`src/rtl/seg_count_scan_ctrl.sv`:
```
// rtl/seg_count_scan_ctrl.sv - 4-digit BCD event counter with multiplexed 7-seg scan
module seg_count_scan_ctrl #(
    parameter int SCAN_DIV = 50000,
    parameter bit BLANK_LZ = 1'b1
) (
    input  logic        clk,
    input  logic        reset,
    input  logic        inc,
    input  logic        dec,
    input  logic        clr,
    output logic [15:0] count_bcd,
    output logic        wrap,
    output logic [3:0]  an,
    output logic [6:0]  seg,
    output logic        dp
);

    typedef enum logic [1:0] {
        DIG0 = 2'd0,
        DIG1 = 2'd1,
        DIG2 = 2'd2,
        DIG3 = 2'd3
    } scan_state_t;

    localparam logic [15:0] PRESC_LAST = 16'(SCAN_DIV - 1);

    scan_state_t state;
    scan_state_t nxt_state;
    logic [15:0] presc;
    logic        presc_tc;
    logic [3:0]  sel_nib;
    logic        sel_blank;
    logic [3:1]  lz;
    logic [6:0]  nxt_seg;
    logic [3:0]  nxt_an;

    // BCD +1 with per-digit carry; 9999 rolls to 0000
    function automatic logic [15:0] bcd_inc(input logic [15:0] v);
        logic [15:0] r;
        logic        c;
        r = v;
        c = 1'b1;
        for (int i = 0; i < 4; i++) begin
            if (c) begin
                if (v[i*4 +: 4] == 4'd9) begin
                    r[i*4 +: 4] = 4'd0;
                end else begin
                    r[i*4 +: 4] = v[i*4 +: 4] + 4'd1;
                    c = 1'b0;
                end
            end
        end
        return r;
    endfunction

    // BCD -1 with per-digit borrow; 0000 rolls to 9999
    function automatic logic [15:0] bcd_dec(input logic [15:0] v);
        logic [15:0] r;
        logic        b;
        r = v;
        b = 1'b1;
        for (int i = 0; i < 4; i++) begin
            if (b) begin
                if (v[i*4 +: 4] == 4'd0) begin
                    r[i*4 +: 4] = 4'd9;
                end else begin
                    r[i*4 +: 4] = v[i*4 +: 4] - 4'd1;
                    b = 1'b0;
                end
            end
        end
        return r;
    endfunction

    function automatic logic [6:0] seg_decode(input logic [3:0] n);
        case (n)
            4'd0:    return 7'b1000000;
            4'd1:    return 7'b1111001;
            4'd2:    return 7'b0100100;
            4'd3:    return 7'b0110000;
            4'd4:    return 7'b0011001;
            4'd5:    return 7'b0010010;
            4'd6:    return 7'b0000010;
            4'd7:    return 7'b1111000;
            4'd8:    return 7'b0000000;
            4'd9:    return 7'b0010000;
            default: return 7'b1111111;
        endcase
    endfunction

    // Count register: clr wins, simultaneous inc+dec cancel, wrap pulses on rollover
    always_ff @(posedge clk or negedge reset) begin
        if (!reset) begin
            count_bcd <= 16'h0000;
            wrap      <= 1'b0;
        end else if (clr) begin
            count_bcd <= 16'h0000;
            wrap      <= 1'b0;
        end else if (inc && !dec) begin
            count_bcd <= bcd_inc(count_bcd);
            wrap      <= (count_bcd == 16'h9999);
        end else if (dec && !inc) begin
            count_bcd <= bcd_dec(count_bcd);
            wrap      <= (count_bcd == 16'h0000);
        end else begin
            wrap      <= 1'b0;
        end
    end

    // Next scan digit and the segment pattern it will show; the output registers
    // load from the next state so an and seg switch on the same edge as the FSM
    always_comb begin
        presc_tc  = (presc == PRESC_LAST);
        nxt_state = state;
        if (presc_tc) begin
            nxt_state = scan_state_t'(state + 2'd1);
        end
        lz[3] = (count_bcd[15:12] == 4'd0);
        lz[2] = lz[3] && (count_bcd[11:8] == 4'd0);
        lz[1] = lz[2] && (count_bcd[7:4] == 4'd0);
        sel_nib   = count_bcd[3:0];
        sel_blank = 1'b0;
        nxt_an    = 4'b1110;
        case (nxt_state)
            DIG0: begin sel_nib = count_bcd[3:0];   sel_blank = 1'b0;  nxt_an = 4'b1110; end
            DIG1: begin sel_nib = count_bcd[7:4];   sel_blank = lz[1]; nxt_an = 4'b1101; end
            DIG2: begin sel_nib = count_bcd[11:8];  sel_blank = lz[2]; nxt_an = 4'b1011; end
            DIG3: begin sel_nib = count_bcd[15:12]; sel_blank = lz[3]; nxt_an = 4'b0111; end
            default: begin sel_nib = count_bcd[3:0]; sel_blank = 1'b0; nxt_an = 4'b1110; end
        endcase
        nxt_seg = (BLANK_LZ && sel_blank) ? 7'b1111111 : seg_decode(sel_nib);
    end

    // Scan FSM with prescaler and registered digit/segment outputs
    always_ff @(posedge clk or negedge reset) begin
        if (!reset) begin
            state <= DIG0;
            presc <= 16'd0;
            an    <= 4'b1110;
            seg   <= 7'b1000000;
            dp    <= 1'b1;
        end else begin
            presc <= presc_tc ? 16'd0 : presc + 16'd1;
            state <= nxt_state;
            an    <= nxt_an;
            seg   <= nxt_seg;
            dp    <= 1'b1;
        end
    end

endmodule

```
`config.mk`:
```
export PLATFORM = ihp-sg13g2
export DESIGN_NAME = seg_count_scan_ctrl
export DESIGN_NICKNAME = d
export VERILOG_FILES = /design/src/rtl/seg_count_scan_ctrl.sv
export SDC_FILE = /design/constraint.sdc
export NUM_CORES = 1
export LEC_CHECK = 0
export ABC_CLOCK_PERIOD_IN_PS = 1900
export BUFFER_PORTS_ARGS = -buffer_cell sg13g2_buf_2
export CAP_MARGIN = 20
export CORE_MARGIN = 20
export CORE_UTILIZATION = 59
export DETAILED_ROUTE_END_ITERATION = 8
export PLACE_DENSITY_LB_ADDON = 0.3
export SETUP_SLACK_MARGIN = 0.4
export SLEW_MARGIN = 5
export SYNTH_ARGS = -nofsm -noshare
export SYNTH_HDL_FRONTEND = slang
export SYNTH_SLANG_ARGS = --single-unit
export TNS_END_PERCENT = 50
```
`constraint.sdc`:
```
create_clock -name clk -period 1.9 [get_ports clk]
set_clock_uncertainty 0.2 [all_clocks]
set_input_delay 0 -clock clk [delete_from_list [all_inputs] [get_ports clk]]
set_output_delay 0 -clock clk [all_outputs]
set_load 0.1 [all_outputs]
```
==> results of run 1 <==
==> final cells by class <==
| cell class | count | area share (%) |
|---|---|---|
| inverters | 22 | 1.92 |
| tie cells | 1 | 0.113 |
| multi-input cells | 267 | 43.3 |
| flip-flops and latches | 46 | 35.6 |
| repair buffers | 113 | 16.3 |
| clock buffers | 14 | 2.60 |
| clock inverters | 2 | 0.170 |
==> synth_stat cells, types with 10 or more instances <==
cell type and number:
nand3_1 18, o21ai_1 31, inv_1 22, buf_1 17
xnor2_1 14, a221oi_1 13, dfrbpq_1 46, nand2_1 31
nor2_1 40, nand2b_1 10, a21oi_1 23
==> metal layers <==
| metal | wire [µm] | vias to the layer above | global-route usage (%) | share of wire (%) |
|---|---|---|---|---|
| Metal1 | - | 1500 | - | - |
| Metal2 | 5790 | 1312 | 21.5 | 53 |
| Metal3 | 4470 | 101 | 11.8 | 41 |
| Metal4 | 591 | 0 | 0.0535 | 5.5 |
| Metal5 | 0 | - | 0 | 0 |
==> power breakdown <==
group	total [mW]	internal (mW)	switching, mW
Sequential	1.46	1.41	0.0437
Combinational	0.772	0.221	0.551
Clock	0.427	0.207	0.220
==> flip-flops by register name, summed over array words and instances (netlist names) <==
| signal | cells |
|---|---|
| an | 4 |
| count_bcd | 16 |
| presc | 16 |
| seg | 7 |
| state | 2 |
| wrap | 1 |
==> stage by stage <==
step	total power, mW	util, %
after floorplan	2.04	-
after global placement	2.19	67.5
after detailed placement	2.21	67.5
after CTS	2.65	73.4
after global routing	2.75	75.5
final	2.66	75.5
==> worst min path at each step <==
stage / startpoint / endpoint / slack, ns / depth (start not counted)
after floorplan: inc / count_bcd[3]$_DFFE_PN0P_ / -0.12 / 1
after global placement: inc / count_bcd[3]$_DFFE_PN0P_ / -0.007 / 2
after detailed placement: inc / count_bcd[3]$_DFFE_PN0P_ / -0.002 / 2
after CTS: inc / count_bcd[15]$_DFFE_PN0P_ / 0.06 / 8
after global routing: inc / count_bcd[15]$_DFFE_PN0P_ / 0.07 / 8
final: inc / count_bcd[15]$_DFFE_PN0P_ / 0.08 / 8
==> cell usage in the layout (no fill, tap or decap), types with 8 or more instances in the layout <==
cell type / count
buf_1: 64
nor2_1: 35
xor2_1: 8
buf_4: 10
xnor2_1: 14
nand3_1: 18
inv_1: 22
dfrbpq_2: 17
nand2b_1: 10
buf_2: 41
dfrbpq_1: 29
a221oi_1: 13
a21oi_1: 19
nand4_1: 9
nand2_1: 27
o21ai_1: 31
==> cell families (layout without fill, tap and decap cells) <==
group | after synthesis | count (layout)
AO/OA/AOI/OAI | 81 | 81
AND/OR/NAND/NOR | 159 | 159
multiplexers | 5 | 5
XOR/XNOR | 22 | 22
flip-flops | 46 | 46
other | 1 | 1
buffers and inverters | 41 | 151
==> worst reg2reg max path: cells and delay by family (launching register included) <==
kind                   cells  stage delay, ns
AO/OA/AOI/OAI              3            0.32
buffers and inverters      2            0.22
flip-flops                 1            0.20
AND/OR/NAND/NOR            5            0.76
==> repair_timing <==
item | CTS | global route
gates cloned | 0 | 0
hold buffers | 6 | 1
setup buffers | 20 | 8
endpoints found under the hold margin | 21 | 1
endpoints found under the setup margin | 24 | 29
gates resized for setup | 19 | 23
pin swaps | 18 | 19
==> impl_metrics.py, run 1 <==
metrics = {
    "global_route": {
        "antenna_found_initial": 0,
        "grt_pass1_vias": 2685,
        "grt_pass1_wl_um": 16400,
        "grt_max_degree": 9,
        "grt.overflow.total": 0,
        "grt_usage_pct": 8.02,
    },
    "synth": {
        "synth_top_area_share_pct": 43.4,
        "synthXorXnorAreaFrac_pct": 6.16,
        "synth_compound_area_share_pct": 16.3,
        "syn_inst": 355,
        "ys.flop_type": "dfrbpq_1",
        "synth_comb_area_leader": "simple AND/OR/NAND/NOR gates",
        "synth-simple-area-share_pct": 27.1,
        "ys_ff_latch": 46,
        "synthMuxAreaShare_pct": 1.75,
        "yosysUniqueCellTypes": 30,
        "ys_seq_area_share_pct": 43.4,
        "yosysTopAreaCell": "dfrbpq_1",
        "netlist_area_um2": 5190,
        "avgSynthCellArea_um2": 14.6,
        "yosysWarnings": 1,
        "syn_nets": 360,
        "synth_area_leaders": "dfrbpq_1 43%, nor2_1 5.6%, o21ai_1 5.4%",
    },
    "clock_tree": {
        "clkSlewWorstSetupHoldPaths_ns": 0.05,
        "clock_sinks": 46,
        "cts-root-buf": "buf_4",
        "cts_buffers": 9,
        "cts_buffer_depth": 2,
        "worstSkewPairLatency_ns": 0.23,
        "cts_tree": "built",
        "htreeDepth": 3,
    },
    "routing": {
        "drtIter0Drc": 168,
        "wl_um": 10800,
        "drc_errors": 0,
        "num_vias": 2913,
        "detail-route-antenna-nets": 0,
        "wire_per_inst_um": 23.3,
        "first_pass_iters": 4,
        "via_per_inst": 6.26,
    },
    "placement": {
        "hpwl_um": 7740,
        "gp_congestion": 0.499,
        "place_area_um2": 5730,
        "port_buffers": 32,
        "dp.cells": 414,
        "preCtsSetupSlack_ns": 0.0317,
    },
    "run_status": {
        "status": "completed",
    },
    "power_and_ir_drop": {
        "power_leakage_nw": 172,
        "vdd_drop_max_v": 0.00601,
        "p_per_area_nw_per_um2": 414,
    },
    "timing": {
        "fin_ws_ns": 0.0812,
        "rsz0062_at_grt": "yes",
        "slew_violations": 0,
        "setup_viol": 0,
        "tns_ns": 0,
        "slew_headroom_pct": 86.3,
        "fin_hold_ws_ns": 0.0756,
        "min_period_ns": 1.82,
        "tightestPinTransition_ns": 0.343,
        "finalHoldViolations": 0,
        "fmax_mhz": 550,
        "fin_crit_sh_pct": 95.7,
        "drv_fanout": 0,
    },
    "floorplan": {
        "die_w_um": 134,
        "pin_count": 34,
        "taps": 0,
        "die_h_um": 134,
        "initial_core_util_pct": 61.1,
        "die-area_um2": 17900,
        "num_rows": 24,
        "coreArea_um2": 8490,
    },
    "setup_path": {
        "crit_buf_inv": 2,
        "startpoint": "presc[12]$_DFF_PN0_",
        "cp_top_family": "simple AND/OR/NAND/NOR gates",
        "cp-end-kind": "register",
        "slowest_stage": "and4_2",
        "r2r_slack_ns": 0.08,
        "path_class": "reg2reg",
        "start_kind": "register",
        "worstReg2RegEnd": "seg[3]$_DFF_PN0_",
        "reg2reg_depth": 10,
        "arrival_ns": 1.73,
        "cpPeakStageDelay_ns": 0.23,
        "crit_cells": 10,
        "required_ns": 1.81,
        "crit_end": "seg[3]$_DFF_PN0_",
        "crit_path_cell_trace": "nor4_2, and4_2, and3_1, buf_2, a221oi_1, o21ai_1, buf_2, or3_1, o21ai_1, or3_1",
        "cp_max_fo": 5,
        "reg2reg_from": "presc[12]$_DFF_PN0_",
    },
    "finish": {
        "final_area_um2": 6410,
        "area_delta_synth_final_pct": 23.6,
        "regArea_um2": 2280,
        "stdcell_count": 465,
        "nets": 465,
        "nFillCells": 365,
        "drive_gt1_share_pct": 21.7,
        "multi_input_area_um2": 2780,
        "num_antenna_cells": 0,
    },
    "run": {
        "cap_viol_max_count": 0,
    },
    "worst_hold_path": {
        "hold_path.class": "in2reg",
    },
}
Power figures use the tool's default switching activity.
==> inputs of run 2 (changes only) <==
- ABC_AREA: default -> 1
- CORE_UTILIZATION: 59 -> 58
==> impl_metrics.py, run 2 <==
metrics = {
    "clock_tree": {
        "clock_sinks": 46,
        "cts_tree": "built",
        "worstSkewPairLatency_ns": 0.23,
        "cts_buffers": 9,
        "cts_buffer_depth": 2,
        "htreeDepth": 3,
        "clkSlewWorstSetupHoldPaths_ns": 0.05,
        "cts-root-buf": "buf_4",
    },
    "global_route": {
        "grt_usage_pct": 9.57,
        "antenna_found_initial": 0,
        "grt.overflow.total": 0,
        "grt_pass1_wl_um": 18700,
        "grt_max_degree": 9,
        "grt_pass1_vias": 2887,
    },
    "floorplan": {
        "die-area_um2": 17300,
        "die_w_um": 132,
        "initial_core_util_pct": 61.4,
        "num_rows": 23,
        "pin_count": 34,
        "die_h_um": 132,
        "coreArea_um2": 7930,
        "taps": 0,
    },
    "setup_path": {
        "slowest_stage": "dfrbpq_2",
        "arrival_ns": 1.92,
        "required_ns": 1.81,
        "start_kind": "register",
        "crit_path_cell_trace": "nor2_1, nand2_2, nor2_2, nand4_1, buf_2, buf_1, nand2_2, nand3_1, nand3_1, buf_4, buf_1, nor2_1, nand3b_1, nand2_1",
        "path_class": "reg2reg",
        "cpPeakStageDelay_ns": 0.22,
        "cp-end-kind": "register",
        "cp_max_fo": 6,
    },
    "synth": {
        "ys.flop_type": "dfrbpq_1",
        "ys_ff_latch": 46,
        "syn_nets": 356,
        "synth_commonest_cells": "53 x inv_1, 50 x nand2_1, 46 x dfrbpq_1, 42 x nor2_1, 31 x nand3_1",
        "netlist_area_um2": 4870,
        "yosysUniqueCellTypes": 28,
        "yosysWarnings": 1,
        "avgSynthCellArea_um2": 13.9,
        "syn_inst": 351,
        "ys_seq_area_share_pct": 46.3,
        "synth_top_area_share_pct": 46.3,
        "synth_area_leaders": "dfrbpq_1 46%, nand2_1 7.5%, nor2_1 6.3%",
        "yosysTopAreaCell": "dfrbpq_1",
        "yosysMostFrequentCell": "inv_1",
    },
    "power_and_ir_drop": {
        "power.switching_mw": 1.70,
        "clkPwrFrac_pct": 10.8,
        "power_mw": 3.97,
        "power_leakage_nw": 132,
        "p_per_area_nw_per_um2": 589,
        "internal_power_mw": 2.27,
        "vdd_drop_max_v": 0.00559,
        "swShare_pct": 42.8,
        "p_seq_share_pct": 44.3,
        "pwr-share-comb_pct": 45.0,
    },
    "finish": {
        "drive_gt1_share_pct": 37.3,
        "utilization_pct": 85.1,
        "area_delta_synth_final_pct": 38.6,
        "nets": 518,
        "num_antenna_cells": 0,
        "layout_commonest_cell": "buf_1",
        "layout_common_cells": "80 x buf_1, 63 x buf_2, 39 x inv_1",
        "reg.largest.list": "count_bcd x16, presc x16, seg x7",
        "final_area_um2": 6740,
        "stdcell_count": 517,
    },
    "placement": {
        "gp_congestion": 0.526,
        "port_buffers": 32,
        "hpwl_um": 6900,
        "dp.cells": 397,
        "place_area_um2": 5290,
        "preCtsSetupSlack_ns": 0.0183,
    },
    "routing": {
        "detail-route-antenna-nets": 0,
        "first_pass_iters": 5,
        "dr_wl_metal4_um": 2270,
        "wl_metal2_um": 6590,
        "wl_um": 14100,
        "drc_errors": 0,
        "wire_per_inst_um": 27.3,
        "dr_wl_metal3_um": 5200,
        "via_per_inst": 6.46,
        "num_vias": 3338,
        "drtIter0Drc": 349,
    },
    "timing": {
        "drv_fanout": 0,
        "setup_viol": 8,
        "tightestPinTransition_ns": 0.316,
        "slew_violations": 0,
        "tns_ns": -0.694,
        "finalHoldViolations": 0,
        "min_period_ns": 2.01,
        "fin_ws_ns": -0.111,
        "fin_crit_sh_pct": 106,
        "fmax_mhz": 497,
        "fin_hold_ws_ns": 0.0418,
        "rsz0062_at_grt": "yes",
        "slew_headroom_pct": 87.4,
    },
    "worst_hold_path": {
        "hold_path.class": "in2reg",
    },
    "run_status": {
        "violations": "negative setup slack",
        "status": "complete, but fails checks",
    },
    "run": {
        "cap_viol_max_count": 0,
    },
}
[run 2: cell count changes after synthesis, moves of 7 or more]
cell	previous run	this run
or2_1	7	0
a21oi_1	23	16
o21ai_1	31	21
buf_1	17	3
a221oi_1	13	1
nand2b_1	10	1
nand3_1	18	31
nand2_1	31	50
inv_1	22	53
nor3_1	9	19
[run 2: power by group through the flow]
stage          sequential (mW)  clock, mW  combinational [mW]
4_1_cts                   1.75      0.420                1.67
3_5_place_dp              1.77          0                1.61
3_3_place_gp              1.77          0                1.59
5_1_grt                   1.78      0.468                1.88
2_1_floorplan             2.39          0               0.642
6_report                  1.76      0.427                1.79
[run 2: routing by layer]
metal   share of wire [%]  global-route usage (%)  vias up
Metal5               0.38                       0        -
Metal4                 16                    1.03       15
Metal3                 37                    12.4      308
Metal2                 47                    26.9     1510
Metal1                  -                       -     1505
[run 2: worst max-delay path: cells and delay by family (launching register included)]
kind	cells	cell delay, ns
and+or+nand+nor	10	1.01
buffers and inverters	4	0.44
DFF	1	0.22
[run 2: cells by family after synthesis]
logic type / count (synthesis) / synth area share [%]
simple gates: 184 / 33.0
buf+inv: 60 / 7.31
compound gates: 46 / 9.06
flops: 46 / 46.3
xor+xnor: 14 / 4.18
other cells: 1 / 0.149
[run 2: path summary, 6_finish.rpt]
path,start,end,slack [ns],cells past startpoint
max,presc[12]$_DFF_PN0_,seg[5]$_DFF_PN0_,-0.11,14
min,inc,count_bcd[11]$_DFFE_PN0P_,0.04,8
max reg2reg,presc[12]$_DFF_PN0_,seg[5]$_DFF_PN0_,-0.11,14
min reg2reg,presc[5]$_DFF_PN0_,presc[5]$_DFF_PN0_,0.11,1
max in group asynchronous,reset,an[0]$_DFF_PN0_,0.75,4
min in group asynchronous,reset,seg[6]$_DFF_PN1_,0.18,2
[run 2: what timing repair did]
action	CTS	global route
hold buffers	7	0
endpoints found under the setup margin	18	33
setup buffers	79	19
hold endpoints to repair	23	0
pin swaps	21	45
resized for setup	43	73
[run 2: area by class of cell]
cell class,count,area [µm²]
tie,1,7.26
sequential,46,2300
inverter,56,365
clock buffer,13,160
fill,278,1180
multi-input combinational,244,2460
timing repair buffer,155,1440
clock inverter,2,10.9
==> inputs of run 3 (changes only) <==
- BUFFER_PORTS_ARGS: -buffer_cell sg13g2_buf_2 -> -buffer_cell sg13g2_buf_1
==> impl_metrics.py, run 3 (same netlist as run 2, synthesis figures left out) <==
metrics = {
    "timing": {
        "slew_violations": 0,
        "tightestPinTransition_ns": 0.424,
        "fmax_mhz": 530,
        "fin_crit_sh_pct": 99.2,
        "finalHoldViolations": 0,
        "rsz0062_at_grt": "yes",
        "setup_viol": 0,
        "drv_fanout": 0,
        "slew_headroom_pct": 83.1,
        "min_period_ns": 1.89,
    },
    "routing": {
        "detail-route-antenna-nets": 0,
        "num_vias": 3060,
        "wl_um": 11600,
        "wire_per_inst_um": 22.7,
        "via_per_inst": 5.96,
        "drc_errors": 0,
        "drtIter0Drc": 296,
        "first_pass_iters": 4,
    },
    "floorplan": {
        "initial_core_util_pct": 61.4,
        "coreArea_um2": 7930,
        "num_rows": 23,
        "die-area_um2": 17300,
        "die_h_um": 132,
        "die_w_um": 132,
        "pin_count": 34,
        "taps": 0,
    },
    "clock_tree": {
        "cts_buffers": 9,
        "clock_sinks": 46,
        "cts_tree": "built",
        "clkSlewWorstSetupHoldPaths_ns": 0.05,
        "htreeDepth": 3,
        "worstSkewPairLatency_ns": 0.24,
        "cts_buffer_depth": 2,
        "cts-root-buf": "buf_4",
    },
    "placement": {
        "place_area_um2": 5200,
        "hpwl_um": 6760,
        "gp_congestion": 0.528,
        "port_buffers": 32,
    },
    "finish": {
        "num_antenna_cells": 0,
        "nets": 513,
        "area_delta_synth_final_pct": 33.3,
        "utilization_pct": 81.8,
        "drive_gt1_share_pct": 25.3,
        "layout_commonest_cell": "buf_1",
        "reg.largest.list": "count_bcd x16, presc x16, seg x7",
        "final_area_um2": 6490,
        "layout_common_cells": "132 x buf_1, 42 x inv_1, 32 x nand2_1",
        "nFillCells": 297,
    },
    "global_route": {
        "grt_pass1_wl_um": 16700,
        "grt_pass1_vias": 2741,
        "grt_max_degree": 9,
        "grt_usage_pct": 8.41,
        "antenna_found_initial": 0,
        "grt.overflow.total": 0,
    },
    "run_status": {
        "status": "completed",
    },
    "setup_path": {
        "r2r_slack_ns": 0.01,
        "start_kind": "register",
        "cp_max_fo": 3,
        "cp-end-kind": "register",
        "arrival_ns": 1.79,
        "path_class": "reg2reg",
        "required_ns": 1.80,
    },
    "power_and_ir_drop": {
        "p_seq_share_pct": 44.0,
        "swShare_pct": 42.6,
        "p_per_area_nw_per_um2": 615,
        "clkPwrFrac_pct": 10.9,
        "power.switching_mw": 1.70,
        "power_mw": 3.99,
        "internal_power_mw": 2.29,
        "power_leakage_nw": 138,
        "pwr-share-comb_pct": 45.1,
        "vdd_drop_max_v": 0.0174,
    },
    "run": {
        "cap_viol_max_count": 0,
    },
    "worst_hold_path": {
        "hold_path.class": "in2reg",
    },
}
==> run 3: path summary, 6_finish.rpt <==
check | startpoint | end | cells after the start
max reg2reg | presc[1]$_DFF_PN0_ | presc[15]$_DFF_PN0_ | 14
max in group asynchronous | reset | seg[2]$_DFF_PN0_ | 4
min | dec | wrap$_DFF_PN0_ | 4
min in group asynchronous | reset | count_bcd[8]$_DFFE_PN0P_ | 2
min reg2reg | presc[2]$_DFF_PN0_ | presc[2]$_DFF_PN0_ | 1
max | presc[1]$_DFF_PN0_ | presc[15]$_DFF_PN0_ | 14
==> run 3: cell type report <==
class / instances / area, µm² / area share [%]
timing repair buffer: 150 / 1220 / 18.7
clock inverter: 2 / 10.9 / 0.168
clock buffer: 14 / 167 / 2.57
tie: 1 / 7.26 / 0.112
sequential: 46 / 2300 / 35.4
inverter: 56 / 337 / 5.20
multi-input combinational: 244 / 2450 / 37.8
==> run 3: critical path, stage by stage, from the launching register on <==
cell      delay, ns
dfrbpq_2       0.19
nand2_2        0.05
buf_1          0.08
buf_1          0.08
nor2_2         0.06
nand2_2        0.08
nor2b_2        0.07
nand3_1        0.17
nor3_2         0.15
nand3_1        0.15
nor3_2         0.17
nand2_2        0.10
inv_2          0.05
nor2_1         0.05
nor3_2         0.08
==> run 3: power groups by stage <==
stage	Clock, mW	Combinational [mW]	Sequential (mW)
detailed placement	0	1.57	1.77
finish	0.435	1.80	1.76
global route	0.480	1.90	1.77
CTS	0.446	1.66	1.75
global placement	0	1.55	1.76
floorplan	0	0.642	2.39
==> run 3: layer usage <==
layer	wire (µm)	GRT usage (%)
Metal5	0	0
Metal3	4510	11.7
Metal2	6110	23.0
Metal4	1020	0.570
==> run 3: stage by stage <==
stage	worst slack, ns	std cells	hold WS, ns	setup TNS [ns]
after floorplan	0.288	351	-0.103	0
after global placement	0.121	392	0.0397	0
after detailed placement	0.0457	392	0.0410	0
after CTS	0.197	476	0.0884	0
after global routing	-0.0960	513	0.0259	-0.487
final	0.0144	513	0.0242	0
==> run 3: timing repair <==
action                     4_1_cts  5_1_grt
hold endpoints to repair        10        0
setup endpoints to repair       17       32
hold buffers                     6        0
setup buffers                   62       37
pin swaps                       28       26
gates resized for setup         34       42
